### src/rtl/expr_pkg.sv
// Shared token encodings, FSM states and sizing helper for the RPN evaluator.
package expr_pkg;

  typedef enum logic [1:0] {
    K_CONST  = 2'd0,
    K_UNARY  = 2'd1,
    K_BINARY = 2'd2,
    K_TERN   = 2'd3
  } tok_kind_e;

  typedef enum logic [4:0] {
    B_AND  = 5'd0,  B_OR   = 5'd1,  B_XOR  = 5'd2,  B_XNOR = 5'd3,
    B_LAND = 5'd4,  B_LOR  = 5'd5,  B_EQ   = 5'd6,  B_NEQ  = 5'd7,
    B_CEQ  = 5'd8,  B_CNEQ = 5'd9,  B_LT   = 5'd10, B_GT   = 5'd11,
    B_LEQ  = 5'd12, B_GEQ  = 5'd13, B_SHL  = 5'd14, B_SHR  = 5'd15,
    B_ASHL = 5'd16, B_ASHR = 5'd17, B_ADD  = 5'd18, B_SUB  = 5'd19
  } binop_e;

  typedef enum logic [4:0] {
    U_POS  = 5'd0, U_NEG  = 5'd1, U_NOT   = 5'd2, U_INV  = 5'd3, U_RAND  = 5'd4,
    U_ROR  = 5'd5, U_RXOR = 5'd6, U_RNAND = 5'd7, U_RNOR = 5'd8, U_RXNOR = 5'd9
  } unop_e;

  typedef enum logic [1:0] {
    S_RUN   = 2'd0,
    S_DRAIN = 2'd1,
    S_DONE  = 2'd2
  } state_e;

  // Depth counter must represent 0..DEPTH inclusive.
  function automatic int ptr_w(input int depth);
    return $clog2(depth + 1);
  endfunction

endpackage

### src/rtl/expr_alu.sv
// Combinational operator unit: unary f(a), binary a op b, ternary a ? b : c.
module expr_alu
  import expr_pkg::*;
#(
  parameter int WIDTH = 8
) (
  input  logic [1:0]       kind,
  input  logic [4:0]       op,
  input  logic [WIDTH-1:0] a,
  input  logic [WIDTH-1:0] b,
  input  logic [WIDTH-1:0] c,
  output logic [WIDTH-1:0] result,
  output logic             bad_op
);

  localparam logic [WIDTH-1:0] W_LIM = WIDTH'(WIDTH);

  function automatic logic [WIDTH-1:0] zx(input logic x);
    return {{(WIDTH-1){1'b0}}, x};
  endfunction

  logic big_sh;
  assign big_sh = (b >= W_LIM);

  always_comb begin
    result = '0;
    bad_op = 1'b0;
    case (kind)
      K_CONST: result = a;
      K_UNARY: begin
        case (op)
          U_POS:   result = a;
          U_NEG:   result = -a;
          U_NOT:   result = zx(a == '0);
          U_INV:   result = ~a;
          U_RAND:  result = zx(&a);
          U_ROR:   result = zx(|a);
          U_RXOR:  result = zx(^a);
          U_RNAND: result = zx(~&a);
          U_RNOR:  result = zx(~|a);
          U_RXNOR: result = zx(~^a);
          default: bad_op = 1'b1;
        endcase
      end
      K_BINARY: begin
        case (op)
          B_AND:  result = a & b;
          B_OR:   result = a | b;
          B_XOR:  result = a ^ b;
          B_XNOR: result = ~(a ^ b);
          B_LAND: result = zx((a != '0) && (b != '0));
          B_LOR:  result = zx((a != '0) || (b != '0));
          B_EQ, B_CEQ:   result = zx(a == b);
          B_NEQ, B_CNEQ: result = zx(a != b);
          B_LT:   result = zx(a < b);
          B_GT:   result = zx(a > b);
          B_LEQ:  result = zx(a <= b);
          B_GEQ:  result = zx(a >= b);
          B_SHL, B_ASHL: result = big_sh ? '0 : (a << b);
          B_SHR:  result = big_sh ? '0 : (a >> b);
          // Oversized arithmetic shifts saturate to the sign fill.
          B_ASHR: result = big_sh ? {WIDTH{a[WIDTH-1]}} : WIDTH'($signed(a) >>> b);
          B_ADD:  result = a + b;
          B_SUB:  result = a - b;
          default: bad_op = 1'b1;
        endcase
      end
      default: result = (a != '0) ? b : c;
    endcase
  end

endmodule

### src/rtl/expr_rpn_eval.sv
// Postfix token evaluator: operand stack plus RUN/DRAIN/DONE control, one token per cycle.
module expr_rpn_eval
  import expr_pkg::*;
#(
  parameter int WIDTH = 8,
  parameter int DEPTH = 8
) (
  input  logic             clk,
  input  logic             rst,
  input  logic             tok_valid,
  output logic             tok_ready,
  input  logic [1:0]       tok_kind,
  input  logic [4:0]       tok_op,
  input  logic [WIDTH-1:0] tok_data,
  output logic             res_valid,
  input  logic             res_ready,
  output logic [WIDTH-1:0] res_data,
  output logic             res_err
);

  localparam int PW = ptr_w(DEPTH);

  state_e                     state, state_n;
  logic [DEPTH-1:0][WIDTH-1:0] stk;
  logic [PW-1:0]              depth, depth_n, wr_idx, need;
  logic [WIDTH-1:0]           s0, s1, s2, alu_a, alu_b, alu_c, alu_res;
  logic [WIDTH-1:0]           res_data_n;
  logic                       res_err_n, alu_bad, wr_en, accept, is_end;

  assign tok_ready = (state != S_DONE);
  assign res_valid = (state == S_DONE);
  assign accept    = tok_valid & tok_ready;
  assign is_end    = (tok_kind == K_TERN) && tok_op[0];

  // s0 = top, s1 = next, s2 = third; garbage when depth is too shallow.
  always_comb begin
    s0 = '0;
    s1 = '0;
    s2 = '0;
    for (int i = 0; i < DEPTH; i++) begin
      if (PW'(i) == depth - PW'(1)) s0 = stk[i];
      if (PW'(i) == depth - PW'(2)) s1 = stk[i];
      if (PW'(i) == depth - PW'(3)) s2 = stk[i];
    end
  end

  always_comb begin
    alu_a = s0;
    alu_b = '0;
    alu_c = '0;
    need  = '0;
    case (tok_kind)
      K_CONST:  alu_a = tok_data;
      K_UNARY:  need  = PW'(1);
      K_BINARY: begin alu_a = s1; alu_b = s0; need = PW'(2); end
      default:  begin alu_a = s2; alu_b = s1; alu_c = s0; need = is_end ? '0 : PW'(3); end
    endcase
  end

  expr_alu #(.WIDTH(WIDTH)) u_alu (
    .kind   (tok_kind),
    .op     (tok_op),
    .a      (alu_a),
    .b      (alu_b),
    .c      (alu_c),
    .result (alu_res),
    .bad_op (alu_bad)
  );

  always_comb begin
    state_n    = state;
    depth_n    = depth;
    wr_en      = 1'b0;
    wr_idx     = depth - need;
    res_data_n = res_data;
    res_err_n  = res_err;
    case (state)
      S_RUN: begin
        if (accept) begin
          if (is_end) begin
            state_n    = S_DONE;
            res_err_n  = (depth != PW'(1));
            res_data_n = (depth == PW'(1)) ? s0 : '0;
          end else if ((tok_kind == K_CONST && depth == PW'(DEPTH)) ||
                       (depth < need) || alu_bad) begin
            state_n   = S_DRAIN;
            res_err_n = 1'b1;
          end else begin
            wr_en   = 1'b1;
            depth_n = depth - need + PW'(1);
          end
        end
      end
      S_DRAIN: begin
        if (accept && is_end) begin
          state_n    = S_DONE;
          res_err_n  = 1'b1;
          res_data_n = '0;
        end
      end
      default: begin
        if (res_ready) begin
          state_n    = S_RUN;
          depth_n    = '0;
          res_err_n  = 1'b0;
          res_data_n = '0;
        end
      end
    endcase
  end

  always_ff @(posedge clk) begin
    if (rst) begin
      state    <= S_RUN;
      depth    <= '0;
      stk      <= '0;
      res_data <= '0;
      res_err  <= 1'b0;
    end else begin
      state    <= state_n;
      depth    <= depth_n;
      res_data <= res_data_n;
      res_err  <= res_err_n;
      for (int i = 0; i < DEPTH; i++)
        if (wr_en && PW'(i) == wr_idx) stk[i] <= alu_res;
    end
  end

endmodule

### config.mk
export PLATFORM = ihp-sg13g2
export DESIGN_NAME = expr_rpn_eval
export DESIGN_NICKNAME = d
export VERILOG_FILES = /design/src/rtl/expr_pkg.sv /design/src/rtl/expr_alu.sv /design/src/rtl/expr_rpn_eval.sv
export SDC_FILE = /design/constraint.sdc
export NUM_CORES = 1
export LEC_CHECK = 0
export BUFFER_PORTS_ARGS = -buffer_cell sg13g2_buf_2
export CORE_MARGIN = 24
export CORE_UTILIZATION = 60
export DETAILED_ROUTE_END_ITERATION = 7
export GPL_TIMING_DRIVEN = 0
export PLACE_DENSITY = 0.87
export SLEW_MARGIN = 20
export SYNTH_ARGS = -nofsm -noshare
export SYNTH_HDL_FRONTEND = slang
export SYNTH_SLANG_ARGS = --single-unit
### constraint.sdc
create_clock -name clk -period 7.7 [get_ports clk]
set_input_delay 0 -clock clk [delete_from_list [all_inputs] [get_ports clk]]
set_output_delay 0 -clock clk [all_outputs]
set_load 0.02 [all_outputs]
After elaboration in Yosys (flattened, before gate mapping)
Cells that the tools add are included.
- flip-flop bits (word level): 79
- latch bits: 0
- bits in writable memories: 0
- bits in read-only memories: 0
- bits of input ports: 19
- output and inout bits: 11
- logic and storage cells: 209
- memories kept: 0
- add/sub/neg operators: 8
- multiply operators: 0
- div/mod/pow operators: 0
- magnitude comparators: 6
- equality and inequality tests: 64
- shift operators: 3
- muxes and demuxes: 66
- bitwise logic cells: 7
- reductions and logical operators: 43
- operator list (operator ; count):
    $mux 8 ; 34
    $pmux 8 s17 ; 1
    $pmux 8 s10 ; 1
    $eq 3x4->1 const A ; 16
    $pmux 8 s3 ; 2
    $eq 5x4->1 const B ; 8
    $eq 2x4->1 const A ; 8
    $pmux 8 s2 ; 2
    $eq 5x3->1 const B ; 4
    $eq 5x5->1 const B ; 4
    $reduce_or 20->1 ; 1
    $eq 1x4->1 const A ; 4
    $logic_not 4->1 ; 4
    $mux 4 ; 4
    $not 8->8 ; 2
    $reduce_bool 8->1 ; 2
    $logic_and 1x1->1 ; 12
    $mux 2 ; 6
    $ne 2x2->1 const B ; 6
    $mux 1 ; 11
    $eq 5x2->1 const B ; 2
    $reduce_or 10->1 ; 1
    $add 8x8->8 ; 1
    $and 8x8->8 ; 1
    47 further kinds ; 60

Longest topological paths before layout
Gate-level depths: netlist of the first run.
- word-level depth: 15
- mapped depth: 20
- depth with buffers taken out: 13

By module
From an unflattened synthesis of the first run, not the netlist that was laid out.
- cells, all modules: 1247
- area, all modules: 16285.5 um^2
- by module, submodules not included (module ; times used ; cells each ; area each (um^2) ; sequential area each (um^2)):
    expr_rpn_eval ; 1 ; 733 ; 11024.3 ; 3870.1
    expr_alu ; 1 ; 514 ; 5261.2 ; 0.0

Worst setup path before layout of the first run
OpenSTA, ideal clock, no wires.
- kind: reg-to-reg
- start: reg depth[0]
- end: reg stk[63] (netlist name)
- library setup time: 0.128 ns
- data arrival time: 2.291 ns
- required time: 7.572 ns
- setup slack: 5.281 ns
- cell stages (with the launch flop): 18
- buffers on the path: 6
- clock period less this slack: 2.419 ns
- cell sequence: dfrbpq_1 > buf_16 > buf_16 > buf_16 > mux2_1 > a221oi_1 > nand2_2 > mux4_1 > buf_4 > xnor2_1 > a21o_1 > buf_8 > a21oi_1 > mux2_1 > a21o_1 > a221oi_1 > buf_8 > a21oi_2
- cells in the longest elaborated chain, start to end: 15
- elaborated cells between the ends (all ways): 86
- classes of those cells: add/sub (7); order compare (2); eq/ne (23); shift (3); mux (38); bitwise (5); reduce/logical (8)
- ends and longest elaborated chain (what ; line ; source):
    start, declared ; expr_rpn_eval.sv:25 ; logic [PW-1:0] depth, depth_n, wr_idx, need;
    start signal, assigned ; expr_rpn_eval.sv:121 ; depth <= depth_n;
    $sub 4x2->4 (tied with other cells) ; expr_rpn_eval.sv:42 ; if (PW'(i) == depth - PW'(2)) s1 = stk[i];
    $logic_not 4->1 (on tied branches) ; expr_rpn_eval.sv:42, expr_rpn_eval.sv:41, expr_rpn_eval.sv:43 ;
    $mux 8 (on tied branches) (8 in a row) ; expr_rpn_eval.sv:42, expr_rpn_eval.sv:41, expr_rpn_eval.sv:43 ;
    $pmux 8 s2 or $pmux 8 s3 (tied branches) ; expr_rpn_eval.sv:52 ; case (tok_kind)
    $ge 8x4->1 (tied with other cells) ; expr_alu.sv:23 ; assign big_sh = (b >= W_LIM);
    $mux 8 (tied with other cells) ; expr_alu.sv:62 ; B_ASHR: result = big_sh ? {WIDTH{a[WIDTH-1]}} : WIDTH'($signed(a) >>> b);
    $pmux 8 s17 ; expr_alu.sv:46 ; case (op)
    $pmux 8 s3 ; expr_alu.sv:28 ; case (kind)
    end signal, assigned by index ; expr_rpn_eval.sv:125 ; if (wr_en && PW'(i) == wr_idx) stk[i] <= alu_res;
    end, declared ; expr_rpn_eval.sv:24 ; logic [DEPTH-1:0][WIDTH-1:0] stk;
Several ways; a longest one is shown, not always the timed one.
A chain may end at the register's enable or synchronous reset.

Final worst setup path of the first run
- start: reg depth[2]
- end: reg stk[48] (netlist name)
- cells in the longest elaborated chain, start to end: 15
- elaborated cells between the ends (all ways): 102
- classes of those cells: add/sub (7); order compare (6); eq/ne (25); shift (3); mux (38); bitwise (5); reduce/logical (18)
- ends and longest elaborated chain (what ; line):
    $sub 4x2->4 (tied with other cells) ; expr_rpn_eval.sv:42
    $logic_not 4->1 (on tied branches) ; expr_rpn_eval.sv:42, expr_rpn_eval.sv:41, expr_rpn_eval.sv:43
    $mux 8 (on tied branches) (8 in a row) ; expr_rpn_eval.sv:42, expr_rpn_eval.sv:41, expr_rpn_eval.sv:43
    $pmux 8 s2 or $pmux 8 s3 (tied branches) ; expr_rpn_eval.sv:52
    $ge 8x4->1 (tied with other cells) ; expr_alu.sv:23
    $mux 8 (tied with other cells) ; expr_alu.sv:62
    $pmux 8 s17 or $pmux 8 s10 (tied branches) ; expr_alu.sv:46, expr_alu.sv:31
    $pmux 8 s3 ; expr_alu.sv:28
Several ways; a longest one is shown, not always the timed one.

==> out/metrics.cfg, run 1 <==
[synthesis]
synth_top_area_cell = dfrbpq_1
synth_area_um2 = 18800
yosys-top-cells-area = dfrbpq_1, o21ai_1, mux2_1
syn_avg_cell_area_um2 = 12.7
ys_types = 40
yosys_register_bits = 79
yosysTopAreaCellShare_pct = 20.5
ys.flop_type = dfrbpq_1
synth_warnings = 1
ys_seq_area_share_pct = 20.5
synthCells = 1483

[floorplanning]
start_util_pct = 61.2
die_h_um = 225
chipWidth_um = 225
die_area_um2 = 50700
ios = 30
rows = 46
coreArea_um2 = 30800
tap_cells = 0

[power]
p_per_area_nw_per_um2 = 59.5
p_int_uw = 969
swShare_pct = 23.2
vdd_drop_max_uv = 1930
leakagePower_nw = 722
p_comb_share_pct = 19.7
seq_power_share_pct = 44.9
p_clk_share_pct = 35.5
p_sw_uw = 293

[cts]
hold_buffers = 2
cts_tree = done
postCtsSetupBuffers = 0
clkLatencyLatePin_ns = 0.31
cts_sinks = 79
clk_path_buf_depth = 2
h-tree-depth = 4
clk_pin_slew_ns = 0.03
cts_buffers = 17
cts-root-buf = buf_8
cts_resized = 0

[route]
drc = 0
routed_wl_um = 59700
wl_metal4_um = 9140
wl_metal3_um = 25700
final_antenna_net_count = 0
top_layer = Metal5
drt_pass1_iterations = 5
via_count = 13305
wl_metal2_um = 22800
drt_iter0_markers = 1500
routedWlPerCell_um = 34.8
viasPerCell = 7.76

[sta]
relSlewSlack_pct = 77.9
rsz0062_at_grt = no
tns_ns = 0
period_minus_slack_ns = 4.36
fin_skew_ns = 0.0182
hold_viol = 0
final_max_slew_viol_count = 0
period_share_pct = 56.6
fmax_mhz = 229
drv_fanout = 1
tightest_slew_ns = 0.555
finalSetupViolations = 0

[placement]
port_buffers = 23
routabilityCongestion = 0.623
placed_cells = 1695
dp.final_hpwl_um = 48300
placed_area_um2 = 20400

[grt]
antenna_found_initial = 0
grt_pass1_wl_um = 88200
grt_max_degree = 17
grt_overflow_total = 0
track_usage_pct = 15.2
grt_pass1_vias = 12012

[layout]
finalNetCount = 1735
final_core_utilization_pct = 68.9
final_cells = 1715
layout_common_cells = buf_1, nor2_1, o21ai_1, nand2_1, nand3_1
final_common_cell = buf_1
design_area_um2 = 21200
fill_cells = 1558
synthToLayoutAreaGrowth_pct = 12.6
drive_gt1_share_pct = 11.4
num_antenna_cells = 0

[worst_setup_path]
r2r_slack_ns = 3.34
path_cells = buf_8 -> buf_1 -> buf_16 -> buf_1 -> buf_4 -> buf_1 -> buf_8 -> buf_1 -> nor2_1 -> or3_1 -> mux4_1 -> buf_4 -> buf_1 -> nor4_2 -> nand2_2 -> buf_4 -> buf_1 -> nand4_1 -> nand4_1 -> a221oi_1 -> o21ai_1 -> buf_2 -> o21ai_1 -> nand2_1
cp.buffers_inverters = 13
crit_path_end_kind = flop
slowest_delay_ns = 0.30
crit_family = buffers and inverters
path_common_cell = buf_1
cp.arrival_ns = 4.54
slowest_stage = nor4_2
worst-path-max-fanout = 8
path_class = reg2reg
critPathLaunchType = flop
crit_required_ns = 7.88

[min_path]
hold_path.class = in2reg

[run_status]
status = complete, but fails checks
violations = max-fanout violations

[job]
drv_cap = 0

[cell families after synthesis]
kind of cell	Yosys count	share of synthesized area (%)
DFF	79	20.5
other	1	0.0385
AOI/OAI and AO/OA	391	21.9
and+or+nand+nor	705	34.8
muxes	78	8.89
buffers and inverters	198	11.4
xor gates and xnor gates	31	2.39
[worst min-delay path, cell delays in order]
cell	delay (ns)
buf_1	0.11
nor3_1	0.07
a21oi_1	0.08
nand2_1	0.05
[final timing paths]
check | startpoint | endpoint | cells past startpoint
setup / recovery | depth[2] | stk[48] | 24
hold / removal | rst | stk[40] | 4
setup reg to reg | depth[2] | stk[48] | 24
hold reg to reg | res_err | res_err | 2
[stage by stage]
step | setup WS [ns] | power, mW | hold WS, ns
after detailed placement | 3.51 | 0.807 | 0.262
final | 3.34 | 1.26 | 0.0470
after floorplan | 5.28 | 0.734 | 0.162
after global placement | 4.66 | 0.790 | 0.253
after CTS | 3.50 | 1.25 | 0.0264
after global routing | 3.19 | 1.29 | 0.0381
[state kept, by name, summed over array words and instances (netlist names)]
name      cells
stk          64
res_data      8
depth         4
state         2
res_err       1
[routing by layer]
layer / track usage, % / vias to the layer above
Metal1: - / 5764
Metal2: 33.4 / 5942
Metal3: 24.4 / 1418
Metal4: 3.19 / 181
Metal5: 0.969 / -
[synth_stat cells (33+ instances only)]
library cell,count
nor2_1,145
o21ai_1,136
nand2_1,118
nand3_1,96
a21oi_1,94
dfrbpq_1,79
buf_1,68
mux2_1,65
a22oi_1,63
buf_2,47
nor3_1,46
nor2b_1,44
nand3b_1,43
a21o_1,38
inv_1,35
a221oi_1,34
and2_1,33
[area by class of cell]
type / count / area [um^2] / area share, %
clock buffer: 17 / 749 / 3.53
inverter: 37 / 205 / 0.967
clock inverter: 1 / 5.44 / 0.0257
multi-input combinational: 1205 / 12800 / 60.4
tie: 79 / 573 / 2.70
sequential: 79 / 3870 / 18.3
buffer: 161 / 1950 / 9.19
timing repair buffer: 136 / 1050 / 4.94
[power groups by stage]
stage | clock (mW) | combinational (mW) | sequential [mW]
global placement | 0 | 0.219 | 0.571
global route | 0.467 | 0.260 | 0.566
finish | 0.448 | 0.249 | 0.566
detailed placement | 0 | 0.236 | 0.571
CTS | 0.449 | 0.238 | 0.566
floorplan | 0 | 0.164 | 0.570
Note: power is estimated with default switching activity, not from simulation.
==> inputs of run 2 (changes only) <==
- CORE_UTILIZATION: 60 -> 59
- PLACE_DENSITY: 0.87 -> 0.89
- clock period: 7.7 -> 3.6 ns (I/O delays scaled with it)
==> run 2 against run 1 <==
Net effect:
- the run still ends with max-fanout violations unresolved
- combinational power up 120%
- largest power group unchanged
- sequential cell count unchanged
- core utilization up 0.93 points
- wire length up 2.1%
- sequential share of layout area down 0.39 points
- via count up 1.6%
- maximum frequency up 24%
- clock power up 110%
==> out/metrics.cfg, run 2 (same netlist as run 1, synthesis figures left out) <==
[power]
swShare_pct = 23.3  ; +0.076 points
p_sw_uw = 633  ; +120%
vdd_drop_max_uv = 4100  ; +110%
leakagePower_nw = 723  ; about the same
seq_power_share_pct = 44.5  ; -0.4 points
total_power_mw = 2.72  ; +120%
p_comb_share_pct = 20.4  ; +0.7 points
p_int_mw = 2.08  ; +120%
p_clk_share_pct = 35.1  ; -0.4 points
p_per_area_nw_per_um2 = 125  ; +110%

[sta]
finalSetupViolations = 0  ; unchanged
fmax_mhz = 285  ; +24%
holdWs_ns = 0.0665  ; +0.0195 ns
relSlewSlack_pct = 72.5  ; -5.3 points
fin_skew_ns = 0.0153  ; -0.00286 ns
hold_viol = 0  ; unchanged
period_minus_slack_ns = 3.51  ; -0.844 ns
drv_fanout = 1  ; unchanged
final_max_slew_viol_count = 0  ; unchanged
tns_ns = 0  ; unchanged
tightest_slew_ns = 0.689  ; +0.134 ns
period_share_pct = 97.6  ; +41 points
fin_ws_ns = 0.0858  ; -3.26 ns

[cts]
cts_sinks = 79  ; unchanged
h-tree-depth = 4  ; unchanged
clkLatencyLatePin_ns = 0.30  ; about the same
cts_buffers = 17  ; unchanged
clk_pin_slew_ns = 0.03  ; about the same
cts-root-buf = buf_8
clk_path_buf_depth = 2  ; unchanged
cts_tree = done

[worst_setup_path]
crit_path_end_kind = flop
cp.arrival_ns = 3.69  ; -0.85 ns
path_class = reg2reg
crit_required_ns = 3.78  ; -4.10 ns
critPathLaunchType = flop
cp-startpoint = depth[2]
r2r_start = depth[2]
worst-path-max-fanout = 8  ; unchanged

[layout]
largest_reg_flops = 64  ; unchanged
layout_common_cells = buf_1, nor2_1, o21ai_1, nand2_1
largest_register = stk
reg_top3 = stk: 64 flops, res_data: 8 flops, depth: 4 flops
final_core_utilization_pct = 69.8  ; +0.93 points
final_cells = 1749  ; +2.0%
design_area_um2 = 21700  ; +2.2%
num_antenna_cells = 0  ; unchanged
synthToLayoutAreaGrowth_pct = 15.0
final_common_cell = buf_1
finalNetCount = 1769  ; +2.0%
drive_gt1_share_pct = 13.9  ; +2.5 points

[route]
drc = 0  ; unchanged
via_count = 13515  ; +1.6%
final_antenna_net_count = 0  ; unchanged
routed_wl_um = 60900  ; +2.1%
viasPerCell = 7.73  ; -0.40%
routedWlPerCell_um = 34.8  ; about the same
drt_iter0_markers = 1680  ; +12%
drt_pass1_iterations = 6  ; +1

[placement]
place_ws_ns = -0.618  ; -4.13 ns
port_buffers = 23  ; unchanged
placed_cells = 1695  ; unchanged
placed_area_um2 = 20400  ; unchanged
routabilityCongestion = 0.626  ; +0.43%
dp.final_hpwl_um = 48600  ; +0.54%

[floorplanning]
coreArea_um2 = 31000  ; +0.81%
die_area_um2 = 51400  ; +1.3%
tap_cells = 0  ; unchanged
rows = 46  ; unchanged
die_h_um = 227  ; +0.66%
start_util_pct = 60.7  ; -0.49 points
chipWidth_um = 227  ; +0.66%
ios = 30  ; unchanged

[grt]
grt_overflow_total = 0  ; unchanged
grt_max_degree = 17  ; unchanged
grt_pass1_wl_um = 88500  ; +0.31%
grt_pass1_vias = 11996  ; -0.13%
track_usage_pct = 15.1  ; -0.060 points
antenna_found_initial = 0  ; unchanged

[run_status]
violations = max-fanout violations
status = complete, but fails checks

[job]
drv_cap = 0  ; unchanged

[min_path]
holdCritStartpoint = rst
hold_path.class = in2reg

run 2: worst max-delay path, cell delays in order, from the launching register on:
cell and delay (ns):
dfrbpq_1 0.24, buf_8 0.11, buf_4 0.13, buf_16 0.09, buf_2 0.14, buf_4 0.14, buf_4 0.14, buf_8 0.10
buf_4 0.12, nor2_2 0.07, or3_1 0.18, mux4_1 0.20, buf_4 0.09, buf_2 0.15, xnor2_1 0.22, buf_1 0.13
mux2_1 0.10, nor2_1 0.04, o21ai_1 0.16, nand4_1 0.31, a21oi_1 0.18, a21oi_2 0.10, buf_8 0.10, a21o_1 0.12
run 2: layout make-up:
class	instances	area (um^2)
clock buffer	17	749
tie	79	573
multi-input combinational	1205	12900
sequential	79	3870
timing repair buffer	170	1440
clock inverter	1	5.44
buffer	161	1960
inverter	37	207
fill	1531	9380
run 2: worst paths after layout:
kind | end | slack [ns] | cells after the start
setup / recovery | stk[53] | 0.09 | 23
hold / removal | stk[40] | 0.07 | 4
setup reg to reg | stk[53] | 0.09 | 23
hold reg to reg | res_err | 0.30 | 2
run 2: power groups by stage:
stage | Clock, mW | Sequential [mW] | Combinational (mW)
finish | 0.954 | 1.21 | 0.554
global route | 0.996 | 1.21 | 0.577
CTS | 0.960 | 1.21 | 0.515
floorplan | 0 | 1.22 | 0.351
global placement | 0 | 1.22 | 0.468
detailed placement | 0 | 1.22 | 0.506
run 2: repair_timing:
| action | 4_1_cts | 5_1_grt |
|---|---|---|
| endpoints found under the hold margin | 1 | 1 |
| setup buffers | 5 | 29 |
| hold buffers | 1 | 1 |
| endpoints found under the setup margin | 64 | 64 |
| resized for setup | 15 | 34 |
| pin swaps | 7 | 17 |
| cloned | 0 | 0 |
run 2: routing by layer:
layer / vias to the layer above / global-route usage, % / wire [um]
Metal3: 1504 / 23.7 / 25400
Metal5: - / 1.01 / 2310
Metal4: 252 / 3.54 / 10300
Metal2: 5932 / 33.5 / 22900
Metal1: 5827 / - / -
==> inputs of run 3 (changes only) <==
- GPL_TIMING_DRIVEN: 0 -> default
- HOLD_SLACK_MARGIN: default -> 0.1
- SKIP_CTS_REPAIR_TIMING: default -> 1
==> run 3 against run 2 <==
Net effect:
- highest routed layer unchanged
- sequential power about the same
- critical path depth decreased by 6
- sequential cell count stayed put
- the flow still finishes with violations (max-fanout violations)
==> out/metrics.cfg, run 3 (same netlist as run 1, synthesis figures left out) <==
[sta]
period_share_pct = 97.5  ; about the same
hold_viol = 0  ; unchanged
fin_skew_ns = 0.0125  ; -0.00284 ns
tns_ns = 0  ; unchanged
period_minus_slack_ns = 3.51  ; -0.00259 ns
relSlewSlack_pct = 72.1  ; -0.46 points
rsz0062_at_grt = no
finalSetupViolations = 0  ; unchanged
holdWs_ns = 0.129  ; +0.0630 ns
final_max_slew_viol_count = 0  ; unchanged
drv_fanout = 1  ; unchanged
fmax_mhz = 285  ; about the same
tightest_slew_ns = 0.701  ; +0.0116 ns

[job]
drv_cap = 0  ; unchanged

[placement]
placed_area_um2 = 19000  ; -7.2%
port_buffers = 29  ; +26%
dp.final_hpwl_um = 41400  ; -15%
routabilityCongestion = 0.644  ; +3.0%

[floorplanning]
chipWidth_um = 227  ; unchanged
die_area_um2 = 51400  ; unchanged
tap_cells = 0  ; unchanged
ios = 30  ; unchanged
rows = 46  ; unchanged
coreArea_um2 = 31000  ; unchanged
die_h_um = 227  ; unchanged
start_util_pct = 60.7  ; unchanged

[worst_setup_path]
worst-path-max-fanout = 8  ; unchanged
r2r_slack_ns = 0.09  ; about the same
r2r_cells = 17  ; -26%
r2r_start = depth[2]
crit_required_ns = 3.77  ; about the same
crit_path_end_kind = flop
cp.arrival_ns = 3.68  ; about the same
path_class = reg2reg
timing.rr.end = stk[54]
critPathLaunchType = flop

[power]
p_per_area_nw_per_um2 = 133  ; +5.8%
total_power_mw = 2.64  ; -3.0%
vdd_drop_max_uv = 9140  ; +120%
leakagePower_nw = 793  ; +9.7%

[route]
final_antenna_net_count = 0  ; unchanged
via_count = 12455  ; -7.8%
drt_iter0_markers = 1331  ; -21%
drt_pass1_iterations = 5  ; -1
drc = 0  ; unchanged
routedWlPerCell_um = 32.3  ; -7.3%
routed_wl_um = 52500  ; -14%
viasPerCell = 7.66  ; -0.93%

[layout]
layout_common_cells = buf_1, nor2_1, o21ai_1, nand2_1, nand3_1
largest_reg_flops = 64  ; unchanged
finalNetCount = 1647  ; -6.9%
final_common_cell = buf_1
register_area_um2 = 3870  ; unchanged
fill_cells = 1643  ; +7.3%
reg_top3 = stk: 64 flops, res_data: 8 flops, depth: 4 flops
design_area_um2 = 19900  ; -8.3%
drive_gt1_share_pct = 7.50  ; -6.4 points
synthToLayoutAreaGrowth_pct = 5.51
multi_input_area_um2 = 12800  ; -0.48%
num_antenna_cells = 0  ; unchanged
largest_register = stk

[grt]
grt_pass1_vias = 11465  ; -4.4%
antenna_found_initial = 0  ; unchanged
track_usage_pct = 13.3  ; -1.9 points
grt_max_degree = 17  ; unchanged
grt_pass1_wl_um = 80000  ; -9.6%
grt_overflow_total = 0  ; unchanged

[run_status]
violations = max-fanout violations
status = complete, but fails checks

[min_path]
whs_endpoint = stk[46]
holdCritStartpoint = tok_data[6]
hold_path.class = in2reg
worst_hold_path.num_cells = 5  ; +1

[cts]
clk_path_buf_depth = 2  ; unchanged
clk_pin_slew_ns = 0.03  ; about the same
clkLatencyLatePin_ns = 0.30  ; about the same
h-tree-depth = 4  ; unchanged
cts_buffers = 17  ; unchanged
cts_tree = done
cts-root-buf = buf_8
cts_sinks = 79  ; unchanged

-- run 3: changes by cell type in the layout (fill, tap and decap cells not counted), sizes merged --
cell	before	now
buf	346	222
dlygate4sd3	2	4
-- run 3: per-layer routing --
metal   wire (um)  global-route usage (%)  part of all wire (%)
Metal5        667                   0.284                   1.3
Metal4       7050                    1.89                    13
Metal3      23100                    21.0                    44
Metal2      21700                    31.2                    41
-- run 3: final cells by class --
type | count | share of cell area (%)
Timing Repair Buffer | 209 | 8.38
Clock buffer | 17 | 3.77
Inverter | 37 | 1.03
Multi-Input combinational cell | 1205 | 64.4
Sequential cell | 79 | 19.5
Clock inverter | 1 | 0.0274
Tie cell | 79 | 2.88
-- run 3: worst max-delay path by stage --
stage | depth (start not counted) | slack [ns] | endpoint | from
after floorplan | 17 | 1.18 | stk[63] | depth[0]
after global placement | 17 | 0.26 | stk[1] | depth[2]
after detailed placement | 17 | 0.17 | stk[48] | depth[2]
after CTS | 17 | 0.12 | stk[1] | depth[2]
after global routing | 16 | 0.004 | stk[28] | depth[2]
final | 17 | 0.09 | stk[54] | depth[2]
-- run 3: stage by stage --
stage               utilization (%)  std cells  worst slack [ns]
global placement               61.0       1597             0.265
global route                   64.0       1627           0.00421
CTS                            63.5       1615             0.122
finish                         64.0       1627            0.0884
floorplan                         -       1561              1.18
detailed placement             61.0       1597             0.170
-- run 3: critical path, stage by stage (launching register included) --
cell and delay, ns:
dfrbpq_1 0.25, buf_1 0.22, buf_1 0.21, nand2b_1 0.16
nor2_1 0.14, a22oi_1 0.18, nand3_1 0.17, mux4_1 0.36
buf_1 0.21, buf_2 0.18, nand2_1 0.05, o21ai_1 0.10
mux2_1 0.15, mux2_1 0.15, a221oi_1 0.31, a21oi_2 0.20
nor3_2 0.25, a21oi_2 0.10
-- run 3: power by group --
| part | internal, mW | total, mW | switching (mW) |
|---|---|---|---|
| combinational | 0.160 | 0.458 | 0.298 |
| sequential | 1.20 | 1.21 | 0.00926 |
| clock | 0.665 | 0.968 | 0.302 |
